`src/rtl/key_sim_pkg.sv`:
```
// Shared definitions for synthesizable key/contact stimulus sources:
// FSM state encoding, LFSR polynomial and key level names.
package key_sim_pkg;

    typedef enum logic [2:0] {
        ST_IDLE    = 3'd0,
        ST_PRESS   = 3'd1,
        ST_HOLD    = 3'd2,
        ST_RELEASE = 3'd3,
        ST_DONE    = 3'd4
    } key_state_t;

    localparam logic [15:0] LFSR_MASK    = 16'hB400;
    localparam logic        KEY_PRESSED  = 1'b0;
    localparam logic        KEY_RELEASED = 1'b1;

    // One right-shifting Galois step.
    function automatic logic [15:0] lfsr_next(input logic [15:0] v);
        return {1'b0, v[15:1]} ^ (v[0] ? LFSR_MASK : 16'h0000);
    endfunction

endpackage

```
`src/rtl/lfsr16.sv`:
```
// 16-bit Galois LFSR that advances only when step is high.
module lfsr16
    import key_sim_pkg::*;
#(
    parameter logic [15:0] SEED = 16'hACE1
) (
    input  logic        clk,
    input  logic        rst,
    input  logic        step,
    output logic [15:0] q
);

    logic [15:0] lfsr_q;
    logic [15:0] lfsr_d;

    always_comb begin
        lfsr_d = step ? lfsr_next(lfsr_q) : lfsr_q;
    end

    always_ff @(posedge clk or posedge rst) begin
        if (rst) lfsr_q <= SEED;
        else     lfsr_q <= lfsr_d;
    end

    assign q = lfsr_q;

endmodule

```
`src/rtl/key_bounce_gen.sv`:
```
// Bouncing active-low pushbutton source: one press/hold/release waveform per
// accepted start, with LFSR-timed contact bounce on both edges.
//
//   state   | meaning
//   IDLE    | waiting for start
//   PRESS   | press bounce burst, key ends low
//   HOLD    | key stable low for the latched hold time
//   RELEASE | release bounce burst, key ends high
//   DONE    | one-cycle done pulse
module key_bounce_gen
    import key_sim_pkg::*;
#(
    parameter int          BOUNCE_PAIRS = 4,
    parameter int          SEG_MIN      = 16,
    parameter int          SEG_BITS     = 6,
    parameter int          HOLD_W       = 24,
    parameter logic [15:0] SEED         = 16'hACE1
) (
    input  logic              clk,
    input  logic              rst,
    input  logic              start,
    input  logic [HOLD_W-1:0] hold_cycles,
    output logic              busy,
    output logic              done,
    output logic              key_out
);

    localparam int SEG_W  = $clog2(SEG_MIN + (2 ** SEG_BITS));
    localparam int EDGE_W = $clog2(2 * BOUNCE_PAIRS + 2);
    localparam logic [SEG_W-1:0]  SEG_MIN_M1 = SEG_W'(SEG_MIN - 1);
    localparam logic [EDGE_W-1:0] EDGE_LAST  = EDGE_W'(2 * BOUNCE_PAIRS);
    localparam key_state_t        AFTER_ACCEPT = (BOUNCE_PAIRS == 0) ? ST_HOLD : ST_PRESS;

    key_state_t        state_q, state_d;
    logic              key_q, key_d;
    logic [SEG_W-1:0]  seg_cnt_q, seg_cnt_d;
    logic [HOLD_W-1:0] hold_cnt_q, hold_cnt_d;
    logic [EDGE_W-1:0] edge_cnt_q, edge_cnt_d;
    logic              armed_q, armed_d;
    logic [15:0]       lfsr_q;
    logic              lfsr_step;

    logic              accept, seg_exp, hold_exp, rel_last;
    logic [EDGE_W-1:0] edge_inc;
    logic [SEG_W-1:0]  seg_load;
    logic              unused_lfsr_hi;

    lfsr16 #(.SEED(SEED)) u_lfsr (
        .clk  (clk),
        .rst  (rst),
        .step (lfsr_step),
        .q    (lfsr_q)
    );

    // armed_q blocks a start arriving on the first edge after reset release.
    assign accept   = (state_q == ST_IDLE) && start && armed_q;
    assign seg_exp  = (seg_cnt_q == '0);
    assign hold_exp = (hold_cnt_q == '0);
    assign edge_inc = edge_cnt_q + EDGE_W'(1);
    assign rel_last = (edge_cnt_q == EDGE_LAST);
    assign seg_load = SEG_MIN_M1 + SEG_W'(lfsr_q[SEG_BITS-1:0]);
    assign unused_lfsr_hi = ^lfsr_q[15:SEG_BITS];

    always_ff @(posedge clk or posedge rst) begin
        if (rst) begin
            state_q    <= ST_IDLE;
            key_q      <= KEY_RELEASED;
            seg_cnt_q  <= '0;
            hold_cnt_q <= '0;
            edge_cnt_q <= '0;
            armed_q    <= 1'b0;
        end else begin
            state_q    <= state_d;
            key_q      <= key_d;
            seg_cnt_q  <= seg_cnt_d;
            hold_cnt_q <= hold_cnt_d;
            edge_cnt_q <= edge_cnt_d;
            armed_q    <= armed_d;
        end
    end

    always_comb begin
        state_d = state_q;
        case (state_q)
            ST_IDLE:    if (accept)                          state_d = AFTER_ACCEPT;
            ST_PRESS:   if (seg_exp && edge_inc == EDGE_LAST) state_d = ST_HOLD;
            ST_HOLD:    if (hold_exp)                        state_d = ST_RELEASE;
            ST_RELEASE: if (rel_last)                        state_d = ST_DONE;
            ST_DONE:                                         state_d = ST_IDLE;
            default:                                         state_d = ST_IDLE;
        endcase
    end

    // Every key edge reloads the segment timer and advances the LFSR once.
    always_comb begin
        key_d      = key_q;
        seg_cnt_d  = seg_cnt_q;
        hold_cnt_d = hold_cnt_q;
        edge_cnt_d = edge_cnt_q;
        armed_d    = 1'b1;
        lfsr_step  = 1'b0;
        case (state_q)
            ST_IDLE: begin
                if (accept) begin
                    key_d      = KEY_PRESSED;
                    lfsr_step  = 1'b1;
                    seg_cnt_d  = seg_load;
                    edge_cnt_d = '0;
                    hold_cnt_d = (hold_cycles == '0) ? '0 : hold_cycles - HOLD_W'(1);
                end
            end
            ST_PRESS: begin
                if (seg_exp) begin
                    key_d      = ~key_q;
                    lfsr_step  = 1'b1;
                    seg_cnt_d  = seg_load;
                    edge_cnt_d = edge_inc;
                end else begin
                    seg_cnt_d  = seg_cnt_q - SEG_W'(1);
                end
            end
            ST_HOLD: begin
                if (hold_exp) begin
                    key_d      = KEY_RELEASED;
                    lfsr_step  = 1'b1;
                    seg_cnt_d  = seg_load;
                    edge_cnt_d = '0;
                end else begin
                    hold_cnt_d = hold_cnt_q - HOLD_W'(1);
                end
            end
            ST_RELEASE: begin
                if (!rel_last) begin
                    if (seg_exp) begin
                        key_d      = ~key_q;
                        lfsr_step  = 1'b1;
                        seg_cnt_d  = seg_load;
                        edge_cnt_d = edge_inc;
                    end else begin
                        seg_cnt_d  = seg_cnt_q - SEG_W'(1);
                    end
                end
            end
            default: ;
        endcase
    end

    always_comb begin
        busy    = (state_q == ST_PRESS) || (state_q == ST_HOLD) || (state_q == ST_RELEASE);
        done    = (state_q == ST_DONE);
        key_out = key_q;
    end

endmodule

```
`config.mk`:
```
export PLATFORM = ihp-sg13g2
export DESIGN_NAME = key_bounce_gen
export DESIGN_NICKNAME = d
export VERILOG_FILES = /design/src/rtl/key_sim_pkg.sv /design/src/rtl/lfsr16.sv /design/src/rtl/key_bounce_gen.sv
export SDC_FILE = /design/constraint.sdc
export NUM_CORES = 1
export LEC_CHECK = 0
export ABC_AREA = 1
export BUFFER_PORTS_ARGS = -buffer_cell sg13g2_buf_4
export CORE_ASPECT_RATIO = 0.5
export CORE_MARGIN = 22
export CORE_UTILIZATION = 49
export DETAILED_ROUTE_END_ITERATION = 7
export PLACE_DENSITY = 0.68
export SYNTH_ARGS = -nofsm -noshare
export SYNTH_HDL_FRONTEND = slang
export SYNTH_SLANG_ARGS = --single-unit
export TNS_END_PERCENT = 1
```
`constraint.sdc`:
```
create_clock -name clk -period 5.4 [get_ports clk]
set_input_delay 0.27 -clock clk [delete_from_list [all_inputs] [get_ports clk]]
set_output_delay 0.27 -clock clk [all_outputs]
set_load 0.01 [all_outputs]
```
# Word-level counts from Yosys, hierarchy flattened
# Index checks and enable logic that the tools add are counted.
# totals
ff_bits	56
word_cells	70
# classes
muxes	30
reduce_logical	14
n_addsub	5
eq_ne	12
bitwise	2
# ops
cell	n
$mux 24	3
$logic_not 24->1	2
$pmux 24 s2	1
$sub 24x1->24 const B	2
$mux 7	4
$pmux 7 s4	1
$mux 16	1
$mux 4	4
$pmux 4 s4	1
$xor 15x16->16	1
$mux 3	4
$ne 2x2->1 const B	6
$pmux 3 s4	1
$eq 4x4->1 const B	2
$mux 1	8
$pmux 1 s4	2
$reduce_and 4->1	2
$add 4x6->7 const A	1
$logic_not 7->1	1
$sub 7x1->7 const B	1
$eq 3x2->1 const B	2
$add 4x1->4 const B	1
$reduce_bool 4->1	1
$eq 3x1->1 const B	1
7 further kinds	10

# Logic depth before layout (Yosys ltp)
# Gate-level depths: netlist of the first run.
# logic_depth
depth_word	5
ltp_mapped	19

# By module
# Synthesis of the first run repeated with hierarchy kept, for this count alone.
# unflattened
cells_unflattened	531
area_unflattened_um2	7085.2
# by_module_without_submodules
module	area_each_um2	seq_area_each_um2	cells_each	n_inst
key_bounce_gen	5789.7	1959.6	462	1
lfsr16	1295.5	783.8	69	1

# Least setup slack after synthesis of the first run
# OpenSTA, ideal clock, no wires.
# synth_timing
path_kind	input -> register
startpoint	input hold_cycles[1]
endpoint	register hold_cnt_q[12]
stages	12
path_slack_ns	3.570
n_path_buf	2
setup_ns	0.122
arrival_ns	1.708
required_ns	5.278
path_cell_list	nor2_2 -> nand4_1 -> nor3_2 -> nand4_1 -> nor3_2 -> nand4_1 -> nor3_2 -> nor2b_2 -> buf_8 -> buf_16 -> nand2_2 -> a21oi_2
# synth_between
elab_chain_len	4
word_cells_on_any_way	5
cone_classes	1 x add/sub; 3 x mux; 1 x reduce/logical
# synth_rtl
element	line	source
start, declared	key_bounce_gen.sv:22	input logic [HOLD_W-1:0] hold_cycles,
$sub 24x1->24 / $logic_not 24->1 (equally long branches)	key_bounce_gen.sv:109	hold_cnt_d = (hold_cycles == '0) ? '0 : hold_cycles - HOLD_W'(1);
$mux 24 *	key_bounce_gen.sv:109	
$mux 24 *	key_bounce_gen.sv:104	if (accept) begin
$pmux 24 s2 *	key_bounce_gen.sv:102	case (state_q)
end signal, assigned	key_bounce_gen.sv:76	hold_cnt_q <= hold_cnt_d;
end, declared	key_bounce_gen.sv:37	logic [HOLD_W-1:0] hold_cnt_q, hold_cnt_d;
# Mark *: on every way between the ends. The rest lies on a longest branch, timed or not. The select of a mux whose other input is x is not followed.
# A chain may end at the register's enable or synchronous reset.

# Final worst setup path of the first run
# layout_timing
startpoint	register hold_cnt_q[0]
endpoint	register edge_cnt_q[2]
# layout_between
elab_chain_len	3
# layout_rtl
element	line	source
$logic_not 24->1	key_bounce_gen.sv:58	assign hold_exp = (hold_cnt_q == '0);
$ne 2x2->1 (no source line)	n/a	
$reduce_and 4->1 (no source line)	n/a	
end signal, assigned	key_bounce_gen.sv:77	edge_cnt_q <= edge_cnt_d;
end, declared	key_bounce_gen.sv:38	logic [EDGE_W-1:0] edge_cnt_q, edge_cnt_d;
# No other way between the ends.

==> flow_metrics.py, run 1 <==
metrics = {
    "detailed_routing": {
        "vias_per_cell": 5.59,
        "drtAntennaViolNets": 0,
        "wl_per_cell_um": 18.8,
        "drt-total-wl_um": 10400,
        "drt_pass1_iterations": 4,
        "drc": 0,
        "via_count": 3097,
        "drt_first_iter_violations": 102,
    },
    "sta": {
        "max_freq_mhz": 426,
        "setup_violations": 0,
        "rsz0062_at_grt": "false",
        "fin_tns_setup_ns": 0,
        "finalHoldViolCount": 0,
        "worst_pin_slew_ns": 0.260,
        "fin_worst_skew_ns": 0.00416,
        "drv_fanout": 0,
        "timing.slew.headroom_pct": 89.6,
        "fin_crit_sh_pct": 43.5,
        "slew_viol_final": 0,
        "post-route-min-period_ns": 2.35,
        "setup_slack_ns": 3.05,
    },
    "logic_synthesis": {
        "syn-num-nets": 532,
        "yosysWarnings": 1,
        "ys_seq_area_share_pct": 40.0,
        "synthTopCellsByArea": "dfrbpq_1 (40%), nand2_1 (10%), nor2_1 (7.6%), nand2_2 (7.3%), a21oi_1 (4.8%)",
        "synth_seq_cells": 56,
        "syn-cell-area_um2": 6850,
        "synthCells": 505,
        "yosys.area.top_type": "dfrbpq_1",
        "synth_ff_type": "dfrbpq_1",
        "syn_area_per_cell_um2": 13.6,
        "ys_types": 33,
        "synth_top_area_share_pct": 40.0,
    },
    "clock_tree": {
        "cts_setup_buffers": 0,
        "hold_buffers": 0,
        "clock_latency_ns": 0.18,
        "cts_sinks": 56,
        "cts_resized": 0,
        "root_buffer": "buf_8",
        "numCtsBuffers": 9,
        "clockBufferDepth": 2,
        "cts.clk_slew.worst_paths_ns": 0.03,
        "h-tree-depth": 3,
        "cts_tree": "done",
    },
    "layout": {
        "final_cell_count_no_fill": 554,
        "fin_area_um2": 7410,
        "fillCellCount": 783,
        "drive_gt1_share_pct": 21.7,
        "area_delta_synth_final_pct": 8.16,
        "nets": 583,
        "diodes": 0,
    },
    "power_and_ir_drop": {
        "p_switching_uw": 117,
        "sw_frac_of_total_pct": 14.5,
        "p_leak_uw": 0.398,
        "ir_drop_v": 0.00247,
        "p_int_uw": 687,
        "fin_total_pwr_uw": 804,
        "p_per_area_nw_per_um2": 109,
        "p_seq_share_pct": 68.2,
        "pwr-share-comb_pct": 4.2,
        "p_clk_share_pct": 27.6,
    },
    "worst_setup_path": {
        "crit_end": "edge_cnt_q[2]",
        "cp-end-kind": "register",
        "worstPathCellList": "nor3_2, nand2_2, nor2_2, nand3_1, nor2_2, inv_2, nor2_2, nand2_2, nor2b_2, nand2_2, nor2b_2, nor2_1, nor2b_2, nand2_2, inv_4, nand2_2, buf_1, nand2_1, nand2_1",
        "critical_path_class": "register to register",
        "cp_max_fo": 8,
        "crit_path_start_kind": "register",
        "critPathMaxStageDelay_ns": 0.23,
        "r2r_start": "hold_cnt_q[0]",
        "required_ns": 5.46,
        "r2r_slack_ns": 3.05,
        "cp_slowest_cell": "buf_1",
        "reg2reg_to": "edge_cnt_q[2]",
        "arrival_ns": 2.41,
        "r2r_cells": 19,
        "setup.worst_path.start": "hold_cnt_q[0]",
        "cpMostUsedCell": "nand2_2",
    },
    "die": {
        "rows": 21,
        "pin_count": 30,
        "dieArea_um2": 27000,
        "nWellTaps": 0,
        "die_h_um": 128,
        "start_util_pct": 51.7,
        "coreArea_um2": 13300,
        "die_w_um": 211,
    },
    "global_route": {
        "antenna_found_initial": 0,
        "grt_first_pass_wirelength_um": 17900,
        "grt_max_degree": 9,
        "track_usage_pct": 5.49,
        "grt_overflow": 0,
        "grt_pass1_vias": 3221,
    },
    "min_path": {
        "hold_class": "register to register",
    },
    "placed_design": {
        "dpl_cell_area_um2": 7200,
        "dpl_worst_slack_ns": 2.91,
        "placed_cells": 545,
        "gp_congestion": 0.497,
        "io_buffers": 29,
        "hpwl_um": 8240,
    },
    "flow_run": {
        "drv_cap": 0,
    },
    "status": {
        "status": "completed",
    },
}
[state kept, by name, summed over array words and instances (netlist names)]
signal and count:
armed_q 1, edge_cnt_q 4, hold_cnt_q 24, key_out 1, seg_cnt_q 7, state_q 3
u_lfsr.q 16
[worst max-delay path, delay by kind of cell, from the launching register on]
kind	cells	cell delay, ns
buffers and inverters	3	0.35
flip-flops	1	0.21
AND/OR/NAND/NOR	16	1.65
[cell families after synthesis]
group	count (synthesis)	synth area share, %
other cells	1	0.106
xor+xnor	18	3.81
flops	56	40.0
simple gates	283	35.4
compound gates	82	12.6
buf+inv	65	8.02
[worst min-delay path by stage]
| stage | startpoint | end | cells after the start |
|---|---|---|---|
| final | u_lfsr.q[9] | u_lfsr.q[9] | 2 |
| after CTS | u_lfsr.q[8] | u_lfsr.q[8] | 2 |
| after global routing | u_lfsr.q[15] | u_lfsr.q[15] | 2 |
| after floorplan | u_lfsr.q[5] | u_lfsr.q[5] | 2 |
| after detailed placement | u_lfsr.q[8] | u_lfsr.q[8] | 2 |
| after global placement | u_lfsr.q[15] | u_lfsr.q[15] | 2 |
[cell usage after synthesis (3+ instances only)]
| cell type | instances |
|---|---|
| dfrbpq_1 | 56 |
| nor3_2 | 4 |
| nand2_1 | 94 |
| xor2_1 | 4 |
| buf_4 | 3 |
| xnor2_1 | 14 |
| a21oi_1 | 36 |
| buf_1 | 6 |
| a22oi_1 | 3 |
| nor2b_2 | 5 |
| nand2_2 | 46 |
| nor2_1 | 72 |
| nand2b_1 | 8 |
| nor2b_1 | 4 |
| nor3_1 | 6 |
| a21oi_2 | 20 |
| inv_1 | 44 |
| nand3_1 | 29 |
| buf_2 | 4 |
| buf_8 | 3 |
| o21ai_1 | 22 |
| nand4_1 | 3 |
| nor2_2 | 4 |
[layout make-up]
class	instances	area (um^2)	share of cell area [%]
Tie cell	1	7.26	0.0979
Inverter	47	265	3.57
Sequential cell	56	2740	37.0
Clock buffer	9	212	2.86
Multi-Input combinational cell	383	3550	47.9
Timing Repair Buffer	58	631	8.52
[per-layer routing]
layer | up-vias | global-route usage [%] | routed length (um)
Metal1 | 1754 | - | -
Metal2 | 1306 | 14.1 | 5670
Metal3 | 37 | 8.58 | 4590
Metal4 | 0 | 0 | 133
Metal5 | - | 0 | 0
[layout by cell type, fill, tap and decap left out]
cell type,synthesis,final
nand2_1,94,94
nor2_1,72,72
dfrbpq_1,56,56
nand2_2,46,46
inv_1,44,44
a21oi_1,36,36
nand3_1,29,29
buf_4,3,29
buf_1,6,29
o21ai_1,22,22
a21oi_2,20,20
xnor2_1,14,14
buf_8,3,9
nand2b_1,8,8
nor3_1,6,6
nor2b_2,5,5
nor2_2,4,4
nor3_2,4,4
nor2b_1,4,4
xor2_1,4,4
nand4_1,3,3
a22oi_1,3,3
inv_2,2,2
nor4_1,2,2
nand3b_1,2,2
and3_1,2,2
or2_1,1,1
inv_4,1,1
and2_1,1,1
a21o_1,1,1
tiehi,1,1
[metrics by stage]
stage | hold WS [ns] | utilization, %
5_1_grt | 0.300 | 55.9
6_report | 0.288 | 55.9
4_1_cts | 0.293 | 55.9
3_5_place_dp | 0.284 | 54.3
3_3_place_gp | 0.282 | 54.3
2_1_floorplan | 0.267 | -
[power by group through the flow]
| stage | Sequential, uW | Clock [uW] | Combinational [uW] |
|---|---|---|---|
| after floorplan | 554 | 0 | 17.0 |
| after global placement | 554 | 0 | 34.1 |
| after detailed placement | 554 | 0 | 34.3 |
| after CTS | 548 | 226 | 34.4 |
| after global routing | 548 | 238 | 37.8 |
| final | 548 | 222 | 34.0 |
Note: power is estimated with default switching activity, not from simulation.
==> run 2, diff against run 1 <==
--- a/config.mk
+++ b/config.mk
@@ -5,13 +5,13 @@
 export SDC_FILE = /design/constraint.sdc
 export NUM_CORES = 1
 export LEC_CHECK = 0
-export ABC_AREA = 1
+export ABC_AREA = 0
 export BUFFER_PORTS_ARGS = -buffer_cell sg13g2_buf_4
 export CORE_ASPECT_RATIO = 0.5
 export CORE_MARGIN = 22
 export CORE_UTILIZATION = 49
 export DETAILED_ROUTE_END_ITERATION = 7
-export PLACE_DENSITY = 0.68
+export PLACE_DENSITY = 0.71
 export SYNTH_ARGS = -nofsm -noshare
 export SYNTH_HDL_FRONTEND = slang
 export SYNTH_SLANG_ARGS = --single-unit
==> constraint.sdc (replaced) <==
create_clock -name clk -period 2.1 [get_ports clk]
set_input_delay 0.105 -clock clk [delete_from_list [all_inputs] [get_ports clk]]
set_output_delay 0.105 -clock clk [all_outputs]
set_load 0.01 [all_outputs]
==> flow_metrics.py, run 2 <==
metrics = {
    "die": {
        "die_h_um": 125,
        "coreArea_um2": 12900,
        "dieArea_um2": 25800,
        "nWellTaps": 0,
        "pin_count": 30,
        "start_util_pct": 50.2,
        "die_w_um": 206,
        "rows": 21,
    },
    "sta": {
        "slew_viol_final": 0,
        "setup_violations": 0,
        "fin_worst_skew_ns": 0.00513,
        "post-route-min-period_ns": 1.85,
        "timing.slew.headroom_pct": 84.9,
        "rsz0062_at_grt": "false",
        "fin_crit_sh_pct": 88.2,
        "finalHoldViolCount": 0,
        "worst_pin_slew_ns": 0.379,
        "setup_slack_ns": 0.248,
        "fin_tns_setup_ns": 0,
        "drv_fanout": 0,
        "max_freq_mhz": 540,
    },
    "detailed_routing": {
        "drt_pass1_iterations": 4,
        "drt-total-wl_um": 11300,
        "drc": 0,
        "drt_first_iter_violations": 112,
        "wl_per_cell_um": 22.4,
        "drtAntennaViolNets": 0,
        "vias_per_cell": 6.37,
        "via_count": 3218,
    },
    "clock_tree": {
        "cts_sinks": 56,
        "cts.clk_slew.worst_paths_ns": 0.03,
        "cts_tree": "done",
        "root_buffer": "buf_8",
        "cts_resized": 0,
        "clockBufferDepth": 2,
        "numCtsBuffers": 9,
        "cts_setup_buffers": 0,
        "hold_buffers": 0,
        "h-tree-depth": 3,
        "clock_latency_ns": 0.18,
    },
    "layout": {
        "nets": 534,
        "area_delta_synth_final_pct": 10.8,
        "largest_reg_flops": 24,
        "layout_common_cells": "o21ai_1 (65), dfrbpq_1 (56), nor2_1 (49)",
        "final_common_cell": "o21ai_1",
        "fillCellCount": 743,
        "diodes": 0,
        "fin_area_um2": 7160,
        "largest-register": "hold_cnt_q",
        "drive_gt1_share_pct": 8.51,
    },
    "logic_synthesis": {
        "syn-num-nets": 483,
        "synth_ff_type": "dfrbpq_1",
        "synthSimpleGateAreaFrac_pct": 27.3,
        "synthTopCellsByArea": "dfrbpq_1 (42%), o21ai_1 (9.1%), nor2_1 (5.5%), a21oi_1 (4.9%), nor3_1 (4.2%)",
        "yosys.area_share.xor_xnor_pct": 3.37,
        "muxShareOfSynthArea_pct": 3.09,
        "ys_types": 31,
        "syn-cell-area_um2": 6460,
        "yosys.area.top_type": "dfrbpq_1",
        "ys_seq_area_share_pct": 42.5,
        "synth_comb_area_leader": "simple AND/OR/NAND/NOR gates",
        "synth_seq_cells": 56,
        "synthTopCellsByCount": "o21ai_1 (65), dfrbpq_1 (56), nor2_1 (49), a21oi_1 (35), nor3_1 (30)",
        "yosysWarnings": 1,
        "synth_most_common_cell": "o21ai_1",
        "synth_compound_area_share_pct": 18.2,
        "syn_area_per_cell_um2": 14.2,
        "synth_top_area_share_pct": 42.5,
        "synthCells": 456,
    },
    "global_route": {
        "grt_overflow": 0,
        "grt_pass1_vias": 3277,
        "track_usage_pct": 6.03,
        "grt_first_pass_wirelength_um": 18400,
        "grt_max_degree": 9,
        "antenna_found_initial": 0,
    },
    "power_and_ir_drop": {
        "sw_frac_of_total_pct": 14.2,
        "p_leak_uw": 0.388,
        "p_per_area_nw_per_um2": 281,
        "ir_drop_v": 0.00399,
        "p_seq_share_pct": 68.1,
        "p_int_uw": 1720,
        "p_clk_share_pct": 27.7,
        "pwr-share-comb_pct": 4.2,
        "p_switching_uw": 285,
    },
    "worst_setup_path": {
        "cp_max_fo": 8,
        "required_ns": 2.15,
        "arrival_ns": 1.90,
        "crit_path_start_kind": "register",
        "cp-end-kind": "register",
        "critical_path_class": "register to register",
    },
    "placed_design": {
        "dpl_worst_slack_ns": 0.255,
        "gp_congestion": 0.524,
        "dpl_cell_area_um2": 6940,
        "io_buffers": 29,
        "hpwl_um": 9040,
    },
    "flow_run": {
        "drv_cap": 0,
    },
    "status": {
        "status": "completed",
    },
    "min_path": {
        "hold_class": "primary input to register",
    },
}
==> run 2: power groups by stage <==
stage / Clock (uW) / Combinational [uW] / Sequential [uW]
6_report: 556 / 84.9 / 1370
5_1_grt: 601 / 93.1 / 1370
4_1_cts: 565 / 85.2 / 1370
3_5_place_dp: 0 / 84.8 / 1380
3_3_place_gp: 0 / 84.5 / 1380
2_1_floorplan: 0 / 38.8 / 1380
==> run 2: layer usage <==
layer / share of wire, % / GRT usage (%) / up-vias / wire length (um)
Metal2: 47 / 13.4 / 1417 / 5370
Metal4: 2.8 / 0 / 0 / 321
Metal3: 50 / 10.9 / 59 / 5640
Metal1: - / - / 1742 / -
Metal5: 0 / 0 / - / 0
==> run 2: kinds of logic after synthesis <==
logic type | Yosys count
flip-flops | 56
buffers and inverters | 52
other | 1
XOR/XNOR | 15
multiplexers | 11
AND/OR/NAND/NOR | 199
AO/OA/AOI/OAI | 122
==> run 2: cell type report <==
class	instances	area [um^2]	area share, %
clock buffer	9	212	2.97
inverter	25	136	1.90
multi-input combinational	347	3360	46.9
sequential	56	2740	38.3
tie	1	7.26	0.101
timing repair buffer	67	699	9.76
==> run 2: final timing paths <==
check / start / endpoint / slack, ns / cells past startpoint
worst max-delay path: hold_cnt_q[1] / hold_cnt_q[6] / 0.25 / 8
worst min-delay path: hold_cycles[23] / hold_cnt_q[23] / 0.10 / 3
worst max register to register: hold_cnt_q[1] / hold_cnt_q[6] / 0.25 / 8
worst min register to register: u_lfsr.q[10] / u_lfsr.q[9] / 0.27 / 1
max in group asynchronous: rst / u_lfsr.q[12] / 1.36 / 4
min in group asynchronous: rst / hold_cnt_q[21] / 0.22 / 2
==> run 2: metrics by stage <==
step           hold slack [ns]  instances  util [%]  total power, uW
6_report                 0.104        505      55.6             2010
5_1_grt                 0.0923        505      55.6             2060
4_1_cts                 0.0956        505      55.6             2020
3_5_place_dp             0.255        496      53.9             1470
3_3_place_gp             0.263        496      53.9             1470
2_1_floorplan            0.204        456         -             1420
==> run 2: worst max-delay path, cell delays in order (launching register included) <==
cell and delay (ns):
dfrbpq_1 0.21, nor4_1 0.27, nand4_1 0.22, buf_1 0.16, nor4_2 0.29, nor2b_1 0.26
buf_1 0.18, o21ai_1 0.07, a22oi_1 0.08
==> run 3, diff against run 2 <==
--- a/config.mk
+++ b/config.mk
@@ -12,6 +12,7 @@
 export CORE_UTILIZATION = 49
 export DETAILED_ROUTE_END_ITERATION = 7
 export PLACE_DENSITY = 0.71
+export REMOVE_ABC_BUFFERS = 1
 export SYNTH_ARGS = -nofsm -noshare
 export SYNTH_HDL_FRONTEND = slang
 export SYNTH_SLANG_ARGS = --single-unit
==> flow_metrics.py, run 3 (synthesis results as in run 2) <==
metrics = {
    "status": {
        "status": "completed",
    },
    "global_route": {
        "track_usage_pct": 6.25,
        "grt_max_degree": 9,
        "antenna_found_initial": 0,
        "grt_first_pass_wirelength_um": 19100,
        "grt_overflow": 0,
        "grt_pass1_vias": 3206,
    },
    "sta": {
        "post-route-min-period_ns": 1.84,
        "slew_viol_final": 0,
        "timing.slew.headroom_pct": 83.2,
        "fin_crit_sh_pct": 87.7,
        "setup_violations": 0,
        "rsz0062_at_grt": "false",
        "worst_pin_slew_ns": 0.421,
        "fin_tns_setup_ns": 0,
        "max_freq_mhz": 543,
        "drv_fanout": 0,
        "fin_worst_skew_ns": 0.00477,
        "finalHoldViolCount": 0,
    },
    "die": {
        "rows": 21,
        "die_w_um": 206,
        "nWellTaps": 0,
        "start_util_pct": 50.2,
        "die_h_um": 125,
        "coreArea_um2": 12900,
        "pin_count": 30,
        "dieArea_um2": 25800,
    },
    "layout": {
        "final_common_cell": "o21ai_1",
        "diodes": 0,
        "drive_gt1_share_pct": 8.95,
        "largest-register": "hold_cnt_q",
        "area_delta_synth_final_pct": 10.6,
        "layout_common_cells": "o21ai_1 (65), dfrbpq_1 (56), nor2_1 (49)",
        "largest_reg_flops": 24,
        "nets": 532,
    },
    "detailed_routing": {
        "wl_metal3_um": 5290,
        "drt_first_iter_violations": 137,
        "drc": 0,
        "via_count": 3225,
        "wl_per_cell_um": 23.3,
        "wirelength_metal2_um": 6260,
        "wl_metal4_um": 176,
        "vias_per_cell": 6.41,
        "drt_pass1_iterations": 4,
        "drtAntennaViolNets": 0,
        "drt-total-wl_um": 11700,
    },
    "worst_setup_path": {
        "required_ns": 2.14,
        "r2r_cells": 8,
        "setup.worst_path.start": "hold_cnt_q[1]",
        "arrival_ns": 1.88,
        "worstPathCellList": "nor4_1, nand4_1, buf_1, nor4_2, buf_1, o21ai_1, a21o_1, o21ai_1",
        "critical_path_class": "register to register",
        "critPathMaxStageDelay_ns": 0.26,
        "cp-end-kind": "register",
        "cp_max_fo": 8,
        "cp_slowest_cell": "nor4_1",
        "reg2reg_to": "seg_cnt_q[3]",
        "r2r_start": "hold_cnt_q[1]",
        "crit_end": "seg_cnt_q[3]",
        "r2r_slack_ns": 0.26,
        "crit_path_start_kind": "register",
    },
    "placed_design": {
        "io_buffers": 29,
        "hpwl_um": 9170,
        "gp_congestion": 0.501,
    },
    "clock_tree": {
        "cts_tree": "done",
        "cts.clk_slew.worst_paths_ns": 0.03,
        "numCtsBuffers": 9,
        "cts_setup_buffers": 0,
        "cts_sinks": 56,
        "root_buffer": "buf_8",
        "clock_latency_ns": 0.18,
        "h-tree-depth": 3,
        "clockBufferDepth": 2,
        "hold_buffers": 0,
        "cts_resized": 0,
    },
    "power_and_ir_drop": {
        "p_leak_uw": 0.392,
        "fin_total_pwr_uw": 2020,
        "ir_drop_v": 0.00469,
        "p_per_area_nw_per_um2": 282,
    },
    "min_path": {
        "hold_class": "primary input to register",
    },
    "flow_run": {
        "drv_cap": 0,
    },
}
[run 3: metal layers]
layer / track usage [%] / up-vias / part of all wire, %
Metal2: 15.5 / 1436 / 53
Metal1: - / 1740 / -
Metal3: 10.1 / 47 / 45
Metal4: 0 / 2 / 1.5
Metal5: 0 / - / 0.026
[run 3: per-stage QoR]
stage	worst slack, ns	hold WS, ns	cell area [um^2]	cells	utilization (%)
floorplan	-0.558	0.204	6250	429	-
global placement	0.355	0.258	6930	494	53.8
detailed placement	0.289	0.258	6930	494	53.8
CTS	0.274	0.0975	7150	503	55.5
global route	0.0887	0.102	7150	503	55.5
finish	0.259	0.109	7150	503	55.5
[run 3: how the worst min path moves through the flow]
stage                     endpoint            start  slack (ns)  cells after the start
global route        hold_cnt_q[23]  hold_cycles[23]        0.10                      3
floorplan           hold_cnt_q[23]  hold_cycles[23]        0.20                      2
CTS                 hold_cnt_q[23]  hold_cycles[23]         0.1                      3
detailed placement    u_lfsr.q[11]     u_lfsr.q[12]        0.26                      1
finish              hold_cnt_q[23]  hold_cycles[23]        0.11                      3
global placement      u_lfsr.q[11]     u_lfsr.q[12]        0.26                      1
[run 3: critical path: cells and delay by family, from the launching register on]
kind	cells	cell delay (ns)
AOI/OAI and AO/OA	3	0.45
buffers and inverters	2	0.35
DFF	1	0.21
and+or+nand+nor	3	0.70
[run 3: power by group]
| group | switching (uW) | total (uW) | internal, uW |
|---|---|---|---|
| clock | 246 | 562 | 315 |
| combinational | 44.2 | 85.1 | 40.8 |
| sequential | 0.236 | 1370 | 1370 |
| total | 291 | 2020 | 1720 |
[run 3: cell type report]
class,count,area (um^2)
inverter,25,136
fill,734,5730
multi-input combinational,347,3360
timing repair buffer,65,688
clock buffer,9,212
sequential,56,2740
tie,1,7.26
